--- config.mk ---
export PLATFORM = ihp-sg13g2
export DESIGN_NAME = uart_reg_bridge_flat
export DESIGN_NICKNAME = d
export VERILOG_FILES = /design/src/rtl/uart_reg_bridge_if.sv /design/src/rtl/uart_reg_bridge.sv /design/src/flat_wrapper.sv
export SDC_FILE = /design/constraint.sdc
export NUM_CORES = 1
export LEC_CHECK = 0
export ABC_AREA = 1
export BUFFER_PORTS_ARGS = -buffer_cell sg13g2_buf_2
export CELL_PAD_IN_SITES_DETAIL_PLACEMENT = 1
export CELL_PAD_IN_SITES_GLOBAL_PLACEMENT = 1
export CORE_UTILIZATION = 46
export DETAILED_ROUTE_END_ITERATION = 6
export GPL_ROUTABILITY_DRIVEN = 0
export PLACE_DENSITY_LB_ADDON = 0.1
export SLEW_MARGIN = 30
export SYNTH_ARGS = -nofsm -noshare
export SYNTH_HDL_FRONTEND = slang
export SYNTH_SLANG_ARGS = --single-unit
export TNS_END_PERCENT = 50
--- constraint.sdc ---
create_clock -name clk -period 1.4 [get_ports clk]
set_clock_uncertainty 0.05 [all_clocks]
set_input_delay 0.21 -clock clk [delete_from_list [all_inputs] [get_ports clk]]
set_output_delay 0.21 -clock clk [all_outputs]
set_load 0.02 [all_outputs]
--- src/rtl/uart_reg_bridge_if.sv ---
// Byte-stream and register-bus signals of the UART register bridge.
// The bridge takes the master view; the UART byte ports and the register file sit on the slave side.
interface uart_reg_bridge_if #(
    parameter int ADDR_W = 3
);
    logic [7:0]        rx_data;
    logic              rx_valid;
    logic [7:0]        tx_data;
    logic              tx_valid;
    logic              tx_ready;
    logic [ADDR_W-1:0] reg_addr;
    logic [7:0]        reg_wdata;
    logic              reg_we;
    logic              reg_re;
    logic [7:0]        reg_rdata;

    modport master (
        input  rx_data, rx_valid, tx_ready, reg_rdata,
        output tx_data, tx_valid, reg_addr, reg_wdata, reg_we, reg_re
    );

    modport slave (
        output rx_data, rx_valid, tx_ready, reg_rdata,
        input  tx_data, tx_valid, reg_addr, reg_wdata, reg_we, reg_re
    );
endinterface

--- src/rtl/uart_reg_bridge.sv ---
// Decodes framed read/write bursts from a UART byte stream into register strobes.
// Read responses are queued in a TX FIFO, and error conditions are reported through sticky flags.
module uart_reg_bridge #(
    parameter int         ADDR_W      = 3,
    parameter int         NREGS       = 8,
    parameter int         FIFO_DEPTH  = 4,
    parameter int         TIMEOUT_CYC = 10000,
    parameter logic [7:0] ERR_BYTE    = 8'hEE
) (
    input  logic              clk,
    input  logic              rst_n,
    uart_reg_bridge_if.master bus,
    output logic              busy,
    output logic              err_addr,
    output logic              err_timeout,
    output logic              err_overrun,
    input  logic              err_clr,
    output logic              irq
);
    localparam int PTR_W   = $clog2(FIFO_DEPTH);
    localparam int OCC_W   = PTR_W + 1;
    localparam int TO_W    = (TIMEOUT_CYC > 1) ? $clog2(TIMEOUT_CYC) : 1;
    localparam int TO_LAST = (TIMEOUT_CYC > 0) ? TIMEOUT_CYC - 1 : 0;

    typedef enum logic [2:0] {
        S_IDLE,
        S_CNT,
        S_WDATA,
        S_RD_REQ,
        S_RD_CAP
    } state_t;

    state_t            state_q;
    logic              wr_q;
    logic [ADDR_W-1:0] addr_q;
    logic [7:0]        cnt_q;
    logic [TO_W-1:0]   to_q;
    logic              reg_we_q;
    logic              reg_re_q;
    logic [ADDR_W-1:0] reg_addr_q;
    logic [7:0]        reg_wdata_q;
    logic              err_addr_q;
    logic              err_to_q;
    logic              err_ovr_q;

    logic [7:0]        mem_q [FIFO_DEPTH];
    logic [PTR_W-1:0]  wr_ptr_q;
    logic [PTR_W-1:0]  rd_ptr_q;
    logic [OCC_W-1:0]  occ_q;
    logic [OCC_W-1:0]  occ_d;

    logic              push;
    logic              pop;
    logic [7:0]        push_data;
    logic [ADDR_W-1:0] addr_inc;
    logic              issue_cur;
    logic              issue_inc;
    logic              timeout_hit;

    function automatic logic addr_ok(input logic [ADDR_W-1:0] a);
        return int'(a) < NREGS;
    endfunction

    function automatic logic slot_free(input logic [OCC_W-1:0] occ);
        return occ < OCC_W'(FIFO_DEPTH);
    endfunction

    assign addr_inc    = addr_q + ADDR_W'(1);
    assign timeout_hit = (TIMEOUT_CYC != 0) && (to_q == TO_W'(TO_LAST));

    // FIFO pushes come from RD_CAP (captured read data) or RD_REQ (invalid address answered directly).
    always_comb begin
        push      = 1'b0;
        push_data = ERR_BYTE;
        if (state_q == S_RD_CAP) begin
            push      = 1'b1;
            push_data = bus.reg_rdata;
        end else if (state_q == S_RD_REQ && !reg_re_q && !addr_ok(addr_q) && slot_free(occ_q)) begin
            push = 1'b1;
        end
    end

    assign pop   = (occ_q != '0) && bus.tx_ready;
    assign occ_d = occ_q + OCC_W'(push) - OCC_W'(pop);

    // reg_re is decided one cycle ahead, so it coincides with the RD_REQ cycle that issues the beat.
    // Requiring a free slot at that point guarantees room for the push in the following RD_CAP.
    assign issue_cur = addr_ok(addr_q) && slot_free(occ_d);
    assign issue_inc = addr_ok(addr_inc) && slot_free(occ_d);

    always_ff @(posedge clk or negedge rst_n) begin
        if (!rst_n) begin
            wr_ptr_q <= '0;
            rd_ptr_q <= '0;
            occ_q    <= '0;
        end else begin
            if (push) wr_ptr_q <= wr_ptr_q + PTR_W'(1);
            if (pop)  rd_ptr_q <= rd_ptr_q + PTR_W'(1);
            occ_q <= occ_d;
        end
    end

    always_ff @(posedge clk) begin
        if (push) mem_q[wr_ptr_q] <= push_data;
    end

    always_ff @(posedge clk or negedge rst_n) begin
        if (!rst_n) begin
            state_q     <= S_IDLE;
            wr_q        <= 1'b0;
            addr_q      <= '0;
            cnt_q       <= '0;
            to_q        <= '0;
            reg_we_q    <= 1'b0;
            reg_re_q    <= 1'b0;
            reg_addr_q  <= '0;
            reg_wdata_q <= '0;
            err_addr_q  <= 1'b0;
            err_to_q    <= 1'b0;
            err_ovr_q   <= 1'b0;
        end else begin
            reg_we_q <= 1'b0;
            reg_re_q <= 1'b0;
            to_q     <= '0;
            // A clear is issued first so that any set in the same cycle overrides it.
            if (err_clr) begin
                err_addr_q <= 1'b0;
                err_to_q   <= 1'b0;
                err_ovr_q  <= 1'b0;
            end
            if ((state_q == S_RD_REQ || state_q == S_RD_CAP) && bus.rx_valid) err_ovr_q <= 1'b1;

            case (state_q)
                S_IDLE: begin
                    if (bus.rx_valid) begin
                        wr_q    <= bus.rx_data[7];
                        addr_q  <= bus.rx_data[ADDR_W-1:0];
                        state_q <= S_CNT;
                    end
                end
                S_CNT: begin
                    if (bus.rx_valid) begin
                        cnt_q <= bus.rx_data;
                        if (bus.rx_data == 8'd0) begin
                            state_q <= S_IDLE;
                        end else if (wr_q) begin
                            state_q <= S_WDATA;
                        end else begin
                            state_q <= S_RD_REQ;
                            if (issue_cur) begin
                                reg_re_q   <= 1'b1;
                                reg_addr_q <= addr_q;
                            end
                        end
                    end else if (timeout_hit) begin
                        state_q  <= S_IDLE;
                        err_to_q <= 1'b1;
                    end else begin
                        to_q <= to_q + TO_W'(1);
                    end
                end
                S_WDATA: begin
                    if (bus.rx_valid) begin
                        if (addr_ok(addr_q)) begin
                            reg_we_q    <= 1'b1;
                            reg_addr_q  <= addr_q;
                            reg_wdata_q <= bus.rx_data;
                        end else begin
                            err_addr_q <= 1'b1;
                        end
                        addr_q <= addr_inc;
                        cnt_q  <= cnt_q - 8'd1;
                        if (cnt_q == 8'd1) state_q <= S_IDLE;
                    end else if (timeout_hit) begin
                        state_q  <= S_IDLE;
                        err_to_q <= 1'b1;
                    end else begin
                        to_q <= to_q + TO_W'(1);
                    end
                end
                S_RD_REQ: begin
                    if (reg_re_q) begin
                        state_q <= S_RD_CAP;
                    end else if (push) begin
                        err_addr_q <= 1'b1;
                        addr_q     <= addr_inc;
                        cnt_q      <= cnt_q - 8'd1;
                        if (cnt_q == 8'd1) begin
                            state_q <= S_IDLE;
                        end else if (issue_inc) begin
                            reg_re_q   <= 1'b1;
                            reg_addr_q <= addr_inc;
                        end
                    end else if (issue_cur) begin
                        reg_re_q   <= 1'b1;
                        reg_addr_q <= addr_q;
                    end
                end
                S_RD_CAP: begin
                    addr_q <= addr_inc;
                    cnt_q  <= cnt_q - 8'd1;
                    if (cnt_q == 8'd1) begin
                        state_q <= S_IDLE;
                    end else begin
                        state_q <= S_RD_REQ;
                        if (issue_inc) begin
                            reg_re_q   <= 1'b1;
                            reg_addr_q <= addr_inc;
                        end
                    end
                end
                default: state_q <= S_IDLE;
            endcase
        end
    end

    assign bus.tx_data   = mem_q[rd_ptr_q];
    assign bus.tx_valid  = (occ_q != '0);
    assign bus.reg_addr  = reg_addr_q;
    assign bus.reg_wdata = reg_wdata_q;
    assign bus.reg_we    = reg_we_q;
    assign bus.reg_re    = reg_re_q;

    assign busy        = (state_q != S_IDLE);
    assign err_addr    = err_addr_q;
    assign err_timeout = err_to_q;
    assign err_overrun = err_ovr_q;
    assign irq         = err_addr_q | err_to_q | err_ovr_q;
endmodule

--- src/flat_wrapper.sv ---
// flat-port wrapper written by rule: the top's interface ports become plain ports
module uart_reg_bridge_flat 
#(
    parameter int         ADDR_W      = 3,
    parameter int         NREGS       = 8,
    parameter int         FIFO_DEPTH  = 4,
    parameter int         TIMEOUT_CYC = 10000,
    parameter logic [7:0] ERR_BYTE    = 8'hEE
)
  (clk, rst_n, busy, err_addr, err_timeout, err_overrun, err_clr, irq, bus_rx_data, bus_rx_valid, bus_tx_ready, bus_reg_rdata, bus_tx_data, bus_tx_valid, bus_reg_addr, bus_reg_wdata, bus_reg_we, bus_reg_re);
  uart_reg_bridge_if #(.ADDR_W(ADDR_W)) bus_i ();
  input  logic clk;
  input  logic rst_n;
  output logic busy;
  output logic err_addr;
  output logic err_timeout;
  output logic err_overrun;
  input  logic err_clr;
  output logic irq;
  input wire logic [$bits(bus_i.rx_data)-1:0] bus_rx_data;
  input wire logic [$bits(bus_i.rx_valid)-1:0] bus_rx_valid;
  input wire logic [$bits(bus_i.tx_ready)-1:0] bus_tx_ready;
  input wire logic [$bits(bus_i.reg_rdata)-1:0] bus_reg_rdata;
  output wire logic [$bits(bus_i.tx_data)-1:0] bus_tx_data;
  output wire logic [$bits(bus_i.tx_valid)-1:0] bus_tx_valid;
  output wire logic [$bits(bus_i.reg_addr)-1:0] bus_reg_addr;
  output wire logic [$bits(bus_i.reg_wdata)-1:0] bus_reg_wdata;
  output wire logic [$bits(bus_i.reg_we)-1:0] bus_reg_we;
  output wire logic [$bits(bus_i.reg_re)-1:0] bus_reg_re;
  assign bus_i.rx_data = bus_rx_data;
  assign bus_i.rx_valid = bus_rx_valid;
  assign bus_i.tx_ready = bus_tx_ready;
  assign bus_i.reg_rdata = bus_reg_rdata;
  assign bus_tx_data = bus_i.tx_data;
  assign bus_tx_valid = bus_i.tx_valid;
  assign bus_reg_addr = bus_i.reg_addr;
  assign bus_reg_wdata = bus_i.reg_wdata;
  assign bus_reg_we = bus_i.reg_we;
  assign bus_reg_re = bus_i.reg_re;
  uart_reg_bridge #(.ADDR_W(ADDR_W), .NREGS(NREGS), .FIFO_DEPTH(FIFO_DEPTH), .TIMEOUT_CYC(TIMEOUT_CYC), .ERR_BYTE(ERR_BYTE)) u_core (.clk(clk), .rst_n(rst_n), .bus(bus_i), .busy(busy), .err_addr(err_addr), .err_timeout(err_timeout), .err_overrun(err_overrun), .err_clr(err_clr), .irq(irq));
endmodule
==> metrics.md, run 1 <==
| Metric | Value |
|---|---|
| Clock buffer depth | 2 |
| H-tree depth | 4 |
| IO Port Bufs | 47 |
| Slowest stage delay, CP | roughly 0.22 ns |
| WP data arrival | around 1.0 ns |
| First-pass GRT wire length | approximately 23,000 µm |
| DRC marker count from the first detailed-route iteration | 160 |
| Share of cells above drive strength 1 | 0.1507 |
| Slew Limit Fails | 0 |
| Die height | about 160 µm |
| Drt pass-1 iters | 4 |
| Initial Util | 0.4682 |
| Die footprint | 0.02604 mm² |
| Clk slew on worst S/H paths | roughly 0.04 ns |
| Synth unique cells | 28 |
| Hold Violations, Final | 0 |
| # DRC | 0 |
| Die Wd | ~160 µm |
| Worst hold stages | 3 |
| Initial antenna violation count | 0 |
| Placeable core region | approximately 0.016 mm² |
| Root buf cell | buf_4 |
| Max-fanout violation count | 1 |
| IO Count | 48 |
| Grt total ovfl | 0 |
| Worst-path fanout max | 8 |
| Ys Warns | 1 |
| Diodes inserted | 0 |
| Crit. End Element | output pin |
| Area of the multi-input gates | 0.002800 mm² |
| Worst R2R Path Depth | 11 |
| CP max stage cell | dfrbpq_2 |
| Drt wl/cell | between 20 and 25 µm |
| Clock latency on the worst-skew pair | 0.34 ns |
| CTS tree | built |
| Crit path buffers/inverters | 3 |
| Row count | 33 |
| Final WL | between 10,000 and 15,000 µm |
| Main flop type after synthesis | dfrbpq_1 |
| Post-Syn Instances | ~480 |
| ANT nets after route | 0 |
| Synthesized flop and latch total | 84 |
| Max_slew headroom | 0.9034 |
| Worst hold slack | roughly 0.016 ns |
| Seq/Total Area, Yosys | 0.5603 |
| Final nets | 628 |
| CP required | between 1 and 1.5 ns |
| Mapped Area | around 0.0073 mm² |
| Final period util | 0.9273 |
| P per Cell Area | ~1000 mW/mm² |
| WS Path Type | reg2out |
| Post-route core utilization | 0.5613 |
| CP Cell Sequence | inv_2 > buf_4 > nand2_1 > a22oi_1 > buf_2 |
| Status | complete, but fails checks |
| Measured slew at the worst slew-check pin | around 0.24 ns |
| Hold Crit Class | in2reg |
| Post-DP Area | roughly 0.0082 mm² |
| Stages on the worst setup path | 5 |
| Setup violations, final | 0 |
| Min Tclk post-route | around 1.3 ns |
| Avg Cell Area, Syn | about 15 µm² |
| Vias per cell | around 5.6 |
| Num CTS Buffers | 17 |
| Tap Count | 0 |
| Via count | 3,449 |
| Sequential cell area | 0.004119 mm² |
| Vias in the first global route | about 3,700 |
| Startpoint type of the worst setup path | flop |
| Area delta synth->final | 19.89% |
| Family with the most delay on the worst path | buffers and inverters |
| Total power draw | about 0.0086 W |
| Final instance area | slightly below 0.009 mm² |
| Fillers | around 1,100 |
| Placed cells | just under 600 |
| Finished Layout Cells | between 600 and 700 |
| Max-cap violations | 0 |
| FMAX | just under 800 MHz |
| CTS Sinks | 84 |
| Total GRT Usage | 0.07528 |
| Peak supply drop | approximately 22 mV |
| Largest net degree at the start of global routing | 17 |
| Failing checks | fanout limit |
| Post-detail-place hpwl | between 10,000 and 15,000 µm |
| Pleak | just over 400 nW |
## timing repair
action                                 4_1_cts  5_1_grt
setup buffers                                0        8
hold buffers                                 1        1
resized for setup                            4       17
endpoints found under the hold margin        2        1
setup endpoints to repair                    8       56
pin swaps                                    0        2
## layout by cell type, fill, tap and decap left out, types with 5 or more instances in the layout
master,netlist,routed
a21oi_1,37,37
inv_1,60,70
nor2_1,51,48
a22oi_1,11,11
buf_2,5,57
dfrbpq_1,84,82
buf_1,11,37
buf_8,0,17
o21ai_1,53,53
nand2_1,87,87
nand3_1,12,12
tiehi,1,32
xnor2_1,7,7
nand4_1,5,5
nor3_1,17,15
## power by group
part	internal [W]	total, W	switching (W)
logic	0.00105	0.00258	0.00153
registers	0.00416	0.00448	0.000317
clock network	0.000888	0.00154	0.000652
## metrics by stage
step,setup slack [ns],TNS [ns]
after floorplan,0.1816,0
final,0.1018,0
after global placement,0.1037,0
after CTS,-0.0002292,-0.0002292
after detailed placement,-0.009045,-0.009045
after global routing,-0.01820,-0.02180
## cell families after synthesis
| kind of cell | share of synthesized area |
|---|---|
| compound gates | 0.1343 |
| xor+xnor | 0.01976 |
| buf+inv | 0.06250 |
| flops | 0.5603 |
| mux | 0.007411 |
| other cells | 0.0009882 |
| simple gates | 0.2147 |
## worst min-delay path, cell delays in order
cell	delay [ns]
buf_2	0.06
inv_1	0.04
a21oi_1	0.06
## synth_stat cells, drive strengths merged (4+ instances only)
library cell   n  area share
a21o           4      0.0069
a21oi         37       0.046
a22oi         11       0.016
buf           16       0.017
dfrbpq        84        0.56
inv           61       0.045
nand2         89       0.089
nand2b         5      0.0069
nand3         12       0.015
nand4          5      0.0074
nor2          51       0.050
nor2b          5      0.0067
nor3          19       0.025
nor4           4      0.0059
o21ai         53       0.065
xnor2          7       0.014
## flip-flops by register name, indices dropped and copies added, names as in the netlist
register	cells
u_core.addr_q	3
u_core.bus.reg_addr	3
u_core.bus.reg_re	1
u_core.bus.reg_wdata	8
u_core.bus.reg_we	1
u_core.cnt_q	8
u_core.err_addr	1
u_core.err_overrun	1
u_core.err_timeout	1
u_core.mem_q	32
u_core.occ_q	3
u_core.rd_ptr_q	2
u_core.state_q	3
u_core.to_q	14
u_core.wr_ptr_q	2
u_core.wr_q	1
## routing by layer
layer / wire [µm] / GRT usage
Metal5: 0 / 0
Metal4: 129 / 0
Metal3: 5569 / 0.1097
Metal2: 7968 / 0.2024
## worst paths after layout
check                                    from                 endpoint  slack, ns
max                        u_core.rd_ptr_q[0]           bus_tx_data[1]       0.10
min                            bus_rx_data[5]  u_core.bus.reg_wdata[5]       0.02
max reg2reg                   u_core.occ_q[1]   u_core.bus.reg_addr[1]       0.11
min reg2reg                   u_core.err_addr          u_core.err_addr       0.23
max in group asynchronous               rst_n       u_core.wr_ptr_q[0]       0.85
min in group asynchronous               rst_n          u_core.cnt_q[4]       0.15
## area by class of cell
type	instances	share of cell area
sequential	84	0.4678
multi-input combinational	313	0.3179
timing repair buffer	98	0.09726
clock buffer	17	0.04451
inverter	61	0.03874
tie	32	0.02638
clock inverter	12	0.007418
No activity file was read; power rests on OpenSTA's default activity.
==> run 2: changes to the inputs <==
--- a/config.mk
+++ b/config.mk
@@ -12,6 +12,7 @@
 export CORE_UTILIZATION = 46
 export DETAILED_ROUTE_END_ITERATION = 6
 export GPL_ROUTABILITY_DRIVEN = 0
+export GPL_TIMING_DRIVEN = 0
 export PLACE_DENSITY_LB_ADDON = 0.1
 export SLEW_MARGIN = 30
 export SYNTH_ARGS = -nofsm -noshare
==> metrics.md, run 2 (same netlist as run 1, synthesis figures left out) <==
| Metric | Value |
|---|---|
| Crit. End Element | flop |
| Metal2 wire length | 8953 µm (+12%) |
| Clock buffer depth | 2 (unchanged) |
| P per Cell Area | 974.1 mW/mm² (-0.23%) |
| Max_slew headroom | 0.8857 (-0.01762) |
| RSZ-0062 raised after global routing | yes |
| Die height | 161.4 µm (unchanged) |
| Die footprint | 0.02604 mm² (unchanged) |
| Initial Util | 0.4682 (unchanged) |
| Max reg flops | 32 (unchanged) |
| Drt pass-1 iters | 4 (unchanged) |
| Final nets | 648 (+3.2%) |
| Grt total ovfl | 0 (unchanged) |
| Commonest non-fill, non-tap cells in the layout | nand2_1, dfrbpq_1, inv_1, buf_2, o21ai_1 |
| Clock latency on the worst-skew pair | 0.34 ns (about the same) |
| Slew Limit Fails | 0 (unchanged) |
| Tap Count | 0 (unchanged) |
| Placeable core region | 0.01569 mm² (unchanged) |
| Initial antenna violation count | 0 (unchanged) |
| Hold Crit Class | in2reg |
| Worst-path fanout max | 3 (-5) |
| DR WL Metal3 | 6118 µm (+9.9%) |
| Largest net degree at the start of global routing | 17 (unchanged) |
| First-pass GRT wire length | 23,760 µm (+4.6%) |
| IO Port Bufs | 47 (unchanged) |
| Internal | 0.006449 W (+5.8%) |
| DRC marker count from the first detailed-route iteration | 181 (+13%) |
| Final WL | 15,480 µm (+13%) |
| Measured slew at the worst slew-check pin | 0.2865 ns (+0.04419 ns) |
| Post-detail-place hpwl | 11,070 µm (+5.3%) |
| Final period util | 0.9684 (+0.04111) |
| Routed Metal4 length | 399 µm (+210%) |
| Status | complete, but fails checks |
| Placed cells | 575 (-0.52%) |
| Startpoint type of the worst setup path | flop |
| CP required | 1.58 ns (+0.44 ns) |
| Num CTS Buffers | 17 (unchanged) |
| Min Tclk post-route | 1.356 ns (+0.05755 ns) |
| Vias per cell | 5.695 (+1.9%) |
| Finished Layout Cells | 637 (+3.2%) |
| Die Wd | 161.4 µm (unchanged) |
| Row count | 33 (unchanged) |
| Gate power share | 0.342 (+0.042) |
| Total GRT Usage | 0.08008 (+0.004800) |
| Diodes inserted | 0 (unchanged) |
| Area delta synth->final | 27.37% |
| Peak supply drop | 24.97 mV (+15%) |
| Worst setup margin | 0.04425 ns (-0.05755 ns) |
| Vias in the first global route | 3,837 (+3.1%) |
| H-tree depth | 4 (unchanged) |
| Max-fanout violation count | 1 (unchanged) |
| Failing checks | fanout limit |
| IO Count | 48 (unchanged) |
| CTS tree | built |
| ANT nets after route | 0 (unchanged) |
| Setup violations, final | 0 (unchanged) |
| Fillers | 1,050 (-3.8%) |
| Clock Power Share | 0.169 (-0.010) |
| FMAX | 737.6 MHz (-4.2%) |
| Post-Place Worst Slack | -0.4398 ns (-0.4307 ns) |
| Switch share | 0.2922 (+0.001508) |
| Hold Violations, Final | 0 (unchanged) |
| Pleak | 394.0 nW (-4.6%) |
| Flop pwr share | 0.490 (-0.031) |
| WP data arrival | 1.54 ns (+0.50 ns) |
| # DRC | 0 (unchanged) |
| Switching power of the nets | 0.002663 W (+6.5%) |
| Via count | 3,628 (+5.2%) |
| Root buf cell | buf_4 |
| Top reg by flops | u_core.mem_q |
| Max-cap violations | 0 (unchanged) |
| CTS Sinks | 84 (unchanged) |
| Commonest non-fill, non-tap cell in the layout | nand2_1 |
| Drt wl/cell | 24.30 µm (+9.7%) |
| Regs by FF count | u_core.mem_q (32), u_core.to_q (14) |
| Share of cells above drive strength 1 | 0.1994 (+0.04864) |
| Clk slew on worst S/H paths | 0.04 ns (about the same) |
| WS Path Type | reg2reg |
-- run 2: changes by cell type in the layout (fill, tap and decap cells not counted), moves of 5 or more --
| cell | change |
|---|---|
| buf_4 | +6 |
| buf_8 | +8 |
| dfrbpq_2 | +5 |
| nor2_1 | -5 |
| nor2_2 | +5 |
| dlygate4sd3_1 | +5 |
| dfrbpq_1 | -5 |
-- run 2: metrics by stage --
| step | TNS, ns | power (W) | instance area (µm²) | hold slack (ns) | utilization |
|---|---|---|---|---|---|
| 2_1_floorplan | 0 | 0.006080 | 7570 | 0.2086 | - |
| 3_3_place_gp | -1.864 | 0.006824 | 7996 | 0.2214 | 0.5097 |
| 3_5_place_dp | -13.55 | 0.006975 | 8156 | 0.2276 | 0.5199 |
| 4_1_cts | -0.09587 | 0.008737 | 8836 | 0.006620 | 0.5633 |
| 5_1_grt | -0.4413 | 0.009659 | 9355 | 0.01317 | 0.5963 |
| 6_report | 0 | 0.009113 | 9355 | 0.03597 | 0.5963 |
-- run 2: layout make-up --
type | count | area, µm² | area share
clock inverters | 12 | 65.32 | 0.006982
multi-input cells | 313 | 2852 | 0.3049
clock buffers | 17 | 391.9 | 0.04189
flip-flops and latches | 84 | 4128 | 0.4412
inverters | 61 | 350.2 | 0.03743
plain buffers | 13 | 199.6 | 0.02133
repair buffers | 105 | 1136 | 0.1214
tie cells | 32 | 232.2 | 0.02483
-- run 2: power by group through the flow --
stage	Clock (W)	Sequential, W	Combinational, W
2_1_floorplan	0	0.00448	0.00160
3_3_place_gp	0	0.00442	0.00240
3_5_place_dp	0	0.00444	0.00253
6_report	0.00154	0.00446	0.00311
5_1_grt	0.00168	0.00452	0.00347
4_1_cts	0.00157	0.00445	0.00272
-- run 2: final timing paths --
kind,startpoint,endpoint,slack (ns),depth (start not counted)
setup / recovery,u_core.to_q[0],u_core.to_q[13],0.04,8
hold / removal,bus_rx_data[1],u_core.bus.reg_wdata[1],0.04,3
setup reg to reg,u_core.to_q[0],u_core.to_q[13],0.04,8
hold reg to reg,u_core.bus.reg_addr[1],u_core.bus.reg_addr[1],0.23,2
max in group asynchronous,rst_n,u_core.bus.reg_addr[2],0.79,3
min in group asynchronous,rst_n,u_core.cnt_q[2],0.18,2
-- run 2: critical path, cell delays in order (launching register included) --
cell	delay (ns)
dfrbpq_2	0.19
nand3_1	0.16
nor3_2	0.15
nand4_1	0.24
nor3_2	0.16
buf_1	0.11
nand4_1	0.09
nand2_1	0.07
nor2b_2	0.03
-- run 2: repair_timing --
action,CTS,global route
gates cloned,0,0
hold buffers,2,5
pin swaps,2,16
setup buffers,1,28
setup endpoints to repair,64,60
resized for setup,44,33
hold endpoints to repair,3,5
-- run 2: per-layer routing --
layer | track usage | part of all wire | vias to the layer above
Metal1 | - | - | 1908
Metal2 | 0.2135 | 0.58 | 1651
Metal3 | 0.1181 | 0.40 | 67
Metal4 | 0 | 0.026 | 2
Metal5 | 0 | 0.00045 | -
==> run 3: changes to the inputs <==
--- a/config.mk
+++ b/config.mk
@@ -9,7 +9,7 @@
 export BUFFER_PORTS_ARGS = -buffer_cell sg13g2_buf_2
 export CELL_PAD_IN_SITES_DETAIL_PLACEMENT = 1
 export CELL_PAD_IN_SITES_GLOBAL_PLACEMENT = 1
-export CORE_UTILIZATION = 46
+export CORE_UTILIZATION = 27
 export DETAILED_ROUTE_END_ITERATION = 6
 export GPL_ROUTABILITY_DRIVEN = 0
 export GPL_TIMING_DRIVEN = 0
==> metrics.md, run 3 (same netlist as run 1, synthesis figures left out) <==
| Metric | Value |
|---|---|
| Status | complete, but fails checks |
| Failing checks | fanout limit |
| Commonest non-fill, non-tap cells in the layout | nand2_1, dfrbpq_1, inv_1, buf_2, o21ai_1 |
| Crit. End Element | flop |
| RSZ-0062 raised after global routing | yes |
| Tap Count | 0 (unchanged) |
| Drt wl/cell | 25.96 µm (+6.8%) |
| Hold Crit Class | in2reg |
| Worst hold stages | 3 (unchanged) |
| CTS Sinks | 84 (unchanged) |
| Row count | 43 (+30%) |
| # DRC | 0 (unchanged) |
| Vias in the first global route | 3,800 (-0.96%) |
| Initial Util | 0.2745 (-0.1937) |
| DR WL Metal3 | 7268 µm (+19%) |
| Worst setup margin | 0.09173 ns (+0.04749 ns) |
| Post-detail-place hpwl | 12,350 µm (+11%) |
| Via count | 3,578 (-1.4%) |
| Slew Limit Fails | 0 (unchanged) |
| WP data arrival | 1.42 ns (-0.12 ns) |
| Die footprint | 0.03997 mm² (+54%) |
| Grt total ovfl | 0 (unchanged) |
| Clk slew on worst S/H paths | 0.03 ns (about the same) |
| Pleak | 1071 nW (+170%) |
| Max_slew headroom | 0.8869 (+0.001128) |
| Setup violations, final | 0 (unchanged) |
| Post-Place Worst Slack | -0.4682 ns (-0.02841 ns) |
| Clock buffer depth | 2 (unchanged) |
| Worst R2R Path Depth | 10 (+2) |
| Area delta synth->final | 30.61% |
| Max-fanout violation count | 1 (unchanged) |
| Metal2 wire length | 9157 µm (+2.3%) |
| WS Path Type | reg2reg |
| Die height | 199.9 µm (+24%) |
| Min Tclk post-route | 1.308 ns (-0.04749 ns) |
| Top reg by flops | u_core.mem_q |
| FMAX | 764.4 MHz (+3.6%) |
| CTS tree | built |
| Regs by FF count | u_core.mem_q (32), u_core.to_q (14) |
| Peak supply drop | 22.35 mV (-10%) |
| Final instance area | 0.009593 mm² (+2.5%) |
| Placeable core region | 0.02676 mm² (+71%) |
| Share of cells above drive strength 1 | 0.2003 (+0.0009409) |
| Final period util | 0.9345 (-0.03392) |
| Max reg flops | 32 (unchanged) |
| Fillers | 1,941 (+85%) |
| Hold Violations, Final | 0 (unchanged) |
| Startpoint type of the worst setup path | flop |
| H-tree depth | 4 (unchanged) |
| FF-to-FF setup slack | 0.09 ns (+0.05 ns) |
| P per Cell Area | 1044 mW/mm² (+7.2%) |
| Post-route core utilization | 0.3585 (-0.2379) |
| Post-DP Area | 0.008163 mm² (about the same) |
| Hold Crit Endpoint | u_core.bus.reg_wdata[3] |
| R2R Path End | u_core.mem_q[1][6] |
| Initial antenna violation count | 0 (unchanged) |
| Largest net degree at the start of global routing | 17 (unchanged) |
| Max-cap violations | 0 (unchanged) |
| Measured slew at the worst slew-check pin | 0.2836 ns (-0.002828 ns) |
| Total GRT Usage | 0.05719 (-0.02289) |
| ANT nets after route | 0 (unchanged) |
| Num CTS Buffers | 17 (unchanged) |
| DRC marker count from the first detailed-route iteration | 148 (-18%) |
| Drt pass-1 iters | 4 (unchanged) |
| Clock latency on the worst-skew pair | 0.30 ns (-0.04 ns) |
| Commonest non-fill, non-tap cell in the layout | nand2_1 |
| IO Port Bufs | 47 (unchanged) |
| CP required | 1.52 ns (-0.06 ns) |
| IO Count | 48 (unchanged) |
| Diodes inserted | 0 (unchanged) |
| Root buf cell | buf_8 |
| Vias per cell | 5.599 (-1.7%) |
| Die Wd | 199.9 µm (+24%) |
| Worst reg2reg startpoint | u_core.state_q[1] |
| Final nets | 650 (+0.31%) |
| Hold_sp | bus_rx_data[3] |
| First-pass GRT wire length | 25,390 µm (+6.9%) |
| Routed Metal4 length | 165 µm (-59%) |
| Final WL | 16,590 µm (+7.2%) |
| Worst-path fanout max | 8 (+5) |
-- run 3: changes by cell type in the layout (fill, tap and decap cells not counted), sizes merged --
cell,before,now
dlygate4sd3,7,1
buf,128,136
-- run 3: routing by layer --
metal,share of wire,vias up,global-route usage
Metal1,-,1913,-
Metal3,0.44,27,0.09254
Metal4,0.0099,0,0
Metal2,0.55,1638,0.1408
Metal5,0,-,0
-- run 3: worst max-delay path by stage --
| stage | from | to | slack (ns) | cells past startpoint |
|---|---|---|---|---|
| floorplan | u_core.to_q[0] | u_core.to_q[13] | 0.18 | 7 |
| global placement | u_core.rd_ptr_q[0] | bus_tx_data[3] | -0.15 | 6 |
| detailed placement | u_core.state_q[0] | u_core.mem_q[2][2] | -0.47 | 10 |
| CTS | u_core.state_q[1] | u_core.mem_q[3][2] | 0.0006 | 10 |
| global route | u_core.occ_q[2] | u_core.bus.reg_addr[0] | -0.02 | 12 |
| finish | u_core.state_q[1] | u_core.mem_q[1][6] | 0.09 | 10 |
-- run 3: layout make-up --
cell class                 count  area [µm²]  area share
sequential                    84        4124      0.4299
multi-input combinational    313        2852      0.2973
timing repair buffer         106        1043      0.1088
clock buffer                  17       749.3     0.07812
inverter                      61       352.0     0.03669
tie                           32       232.2     0.02421
buffer                        14       174.2     0.01816
clock inverter                12       65.32    0.006809
-- run 3: report_power, final --
group / internal (W) / switching [W]
Combinational: 0.00129 / 0.00172
Clock: 0.00174 / 0.000815
Sequential: 0.00417 / 0.000290
-- run 3: timing repair --
item                                    in CTS  in global routing
hold buffers                                 1                  0
hold endpoints to repair                     2                  0
endpoints found under the setup margin      67                 53
setup buffers                                7                 28
pin swaps                                    4                 14
gates resized for setup                     48                 29
-- run 3: stage by stage --
step                 TNS, ns  std cells  power [W]  hold WS, ns
floorplan                  0        506   0.006080       0.2086
global placement      -5.217        553   0.006938       0.2190
detailed placement    -16.66        576   0.007055       0.2316
CTS                        0        611   0.009877      0.04506
global route        -0.07657        639    0.01061      0.02621
finish                     0        639    0.01002      0.05368
-- run 3: worst max-delay path: stages, from the launching register on --
cell and delay [ns]:
dfrbpq_1 0.21, nor2_2 0.09, nand2_2 0.08, inv_2 0.05, buf_2 0.09, buf_8 0.09, nand3_1 0.07, buf_4 0.12
buf_2 0.11, buf_4 0.11, o21ai_1 0.10
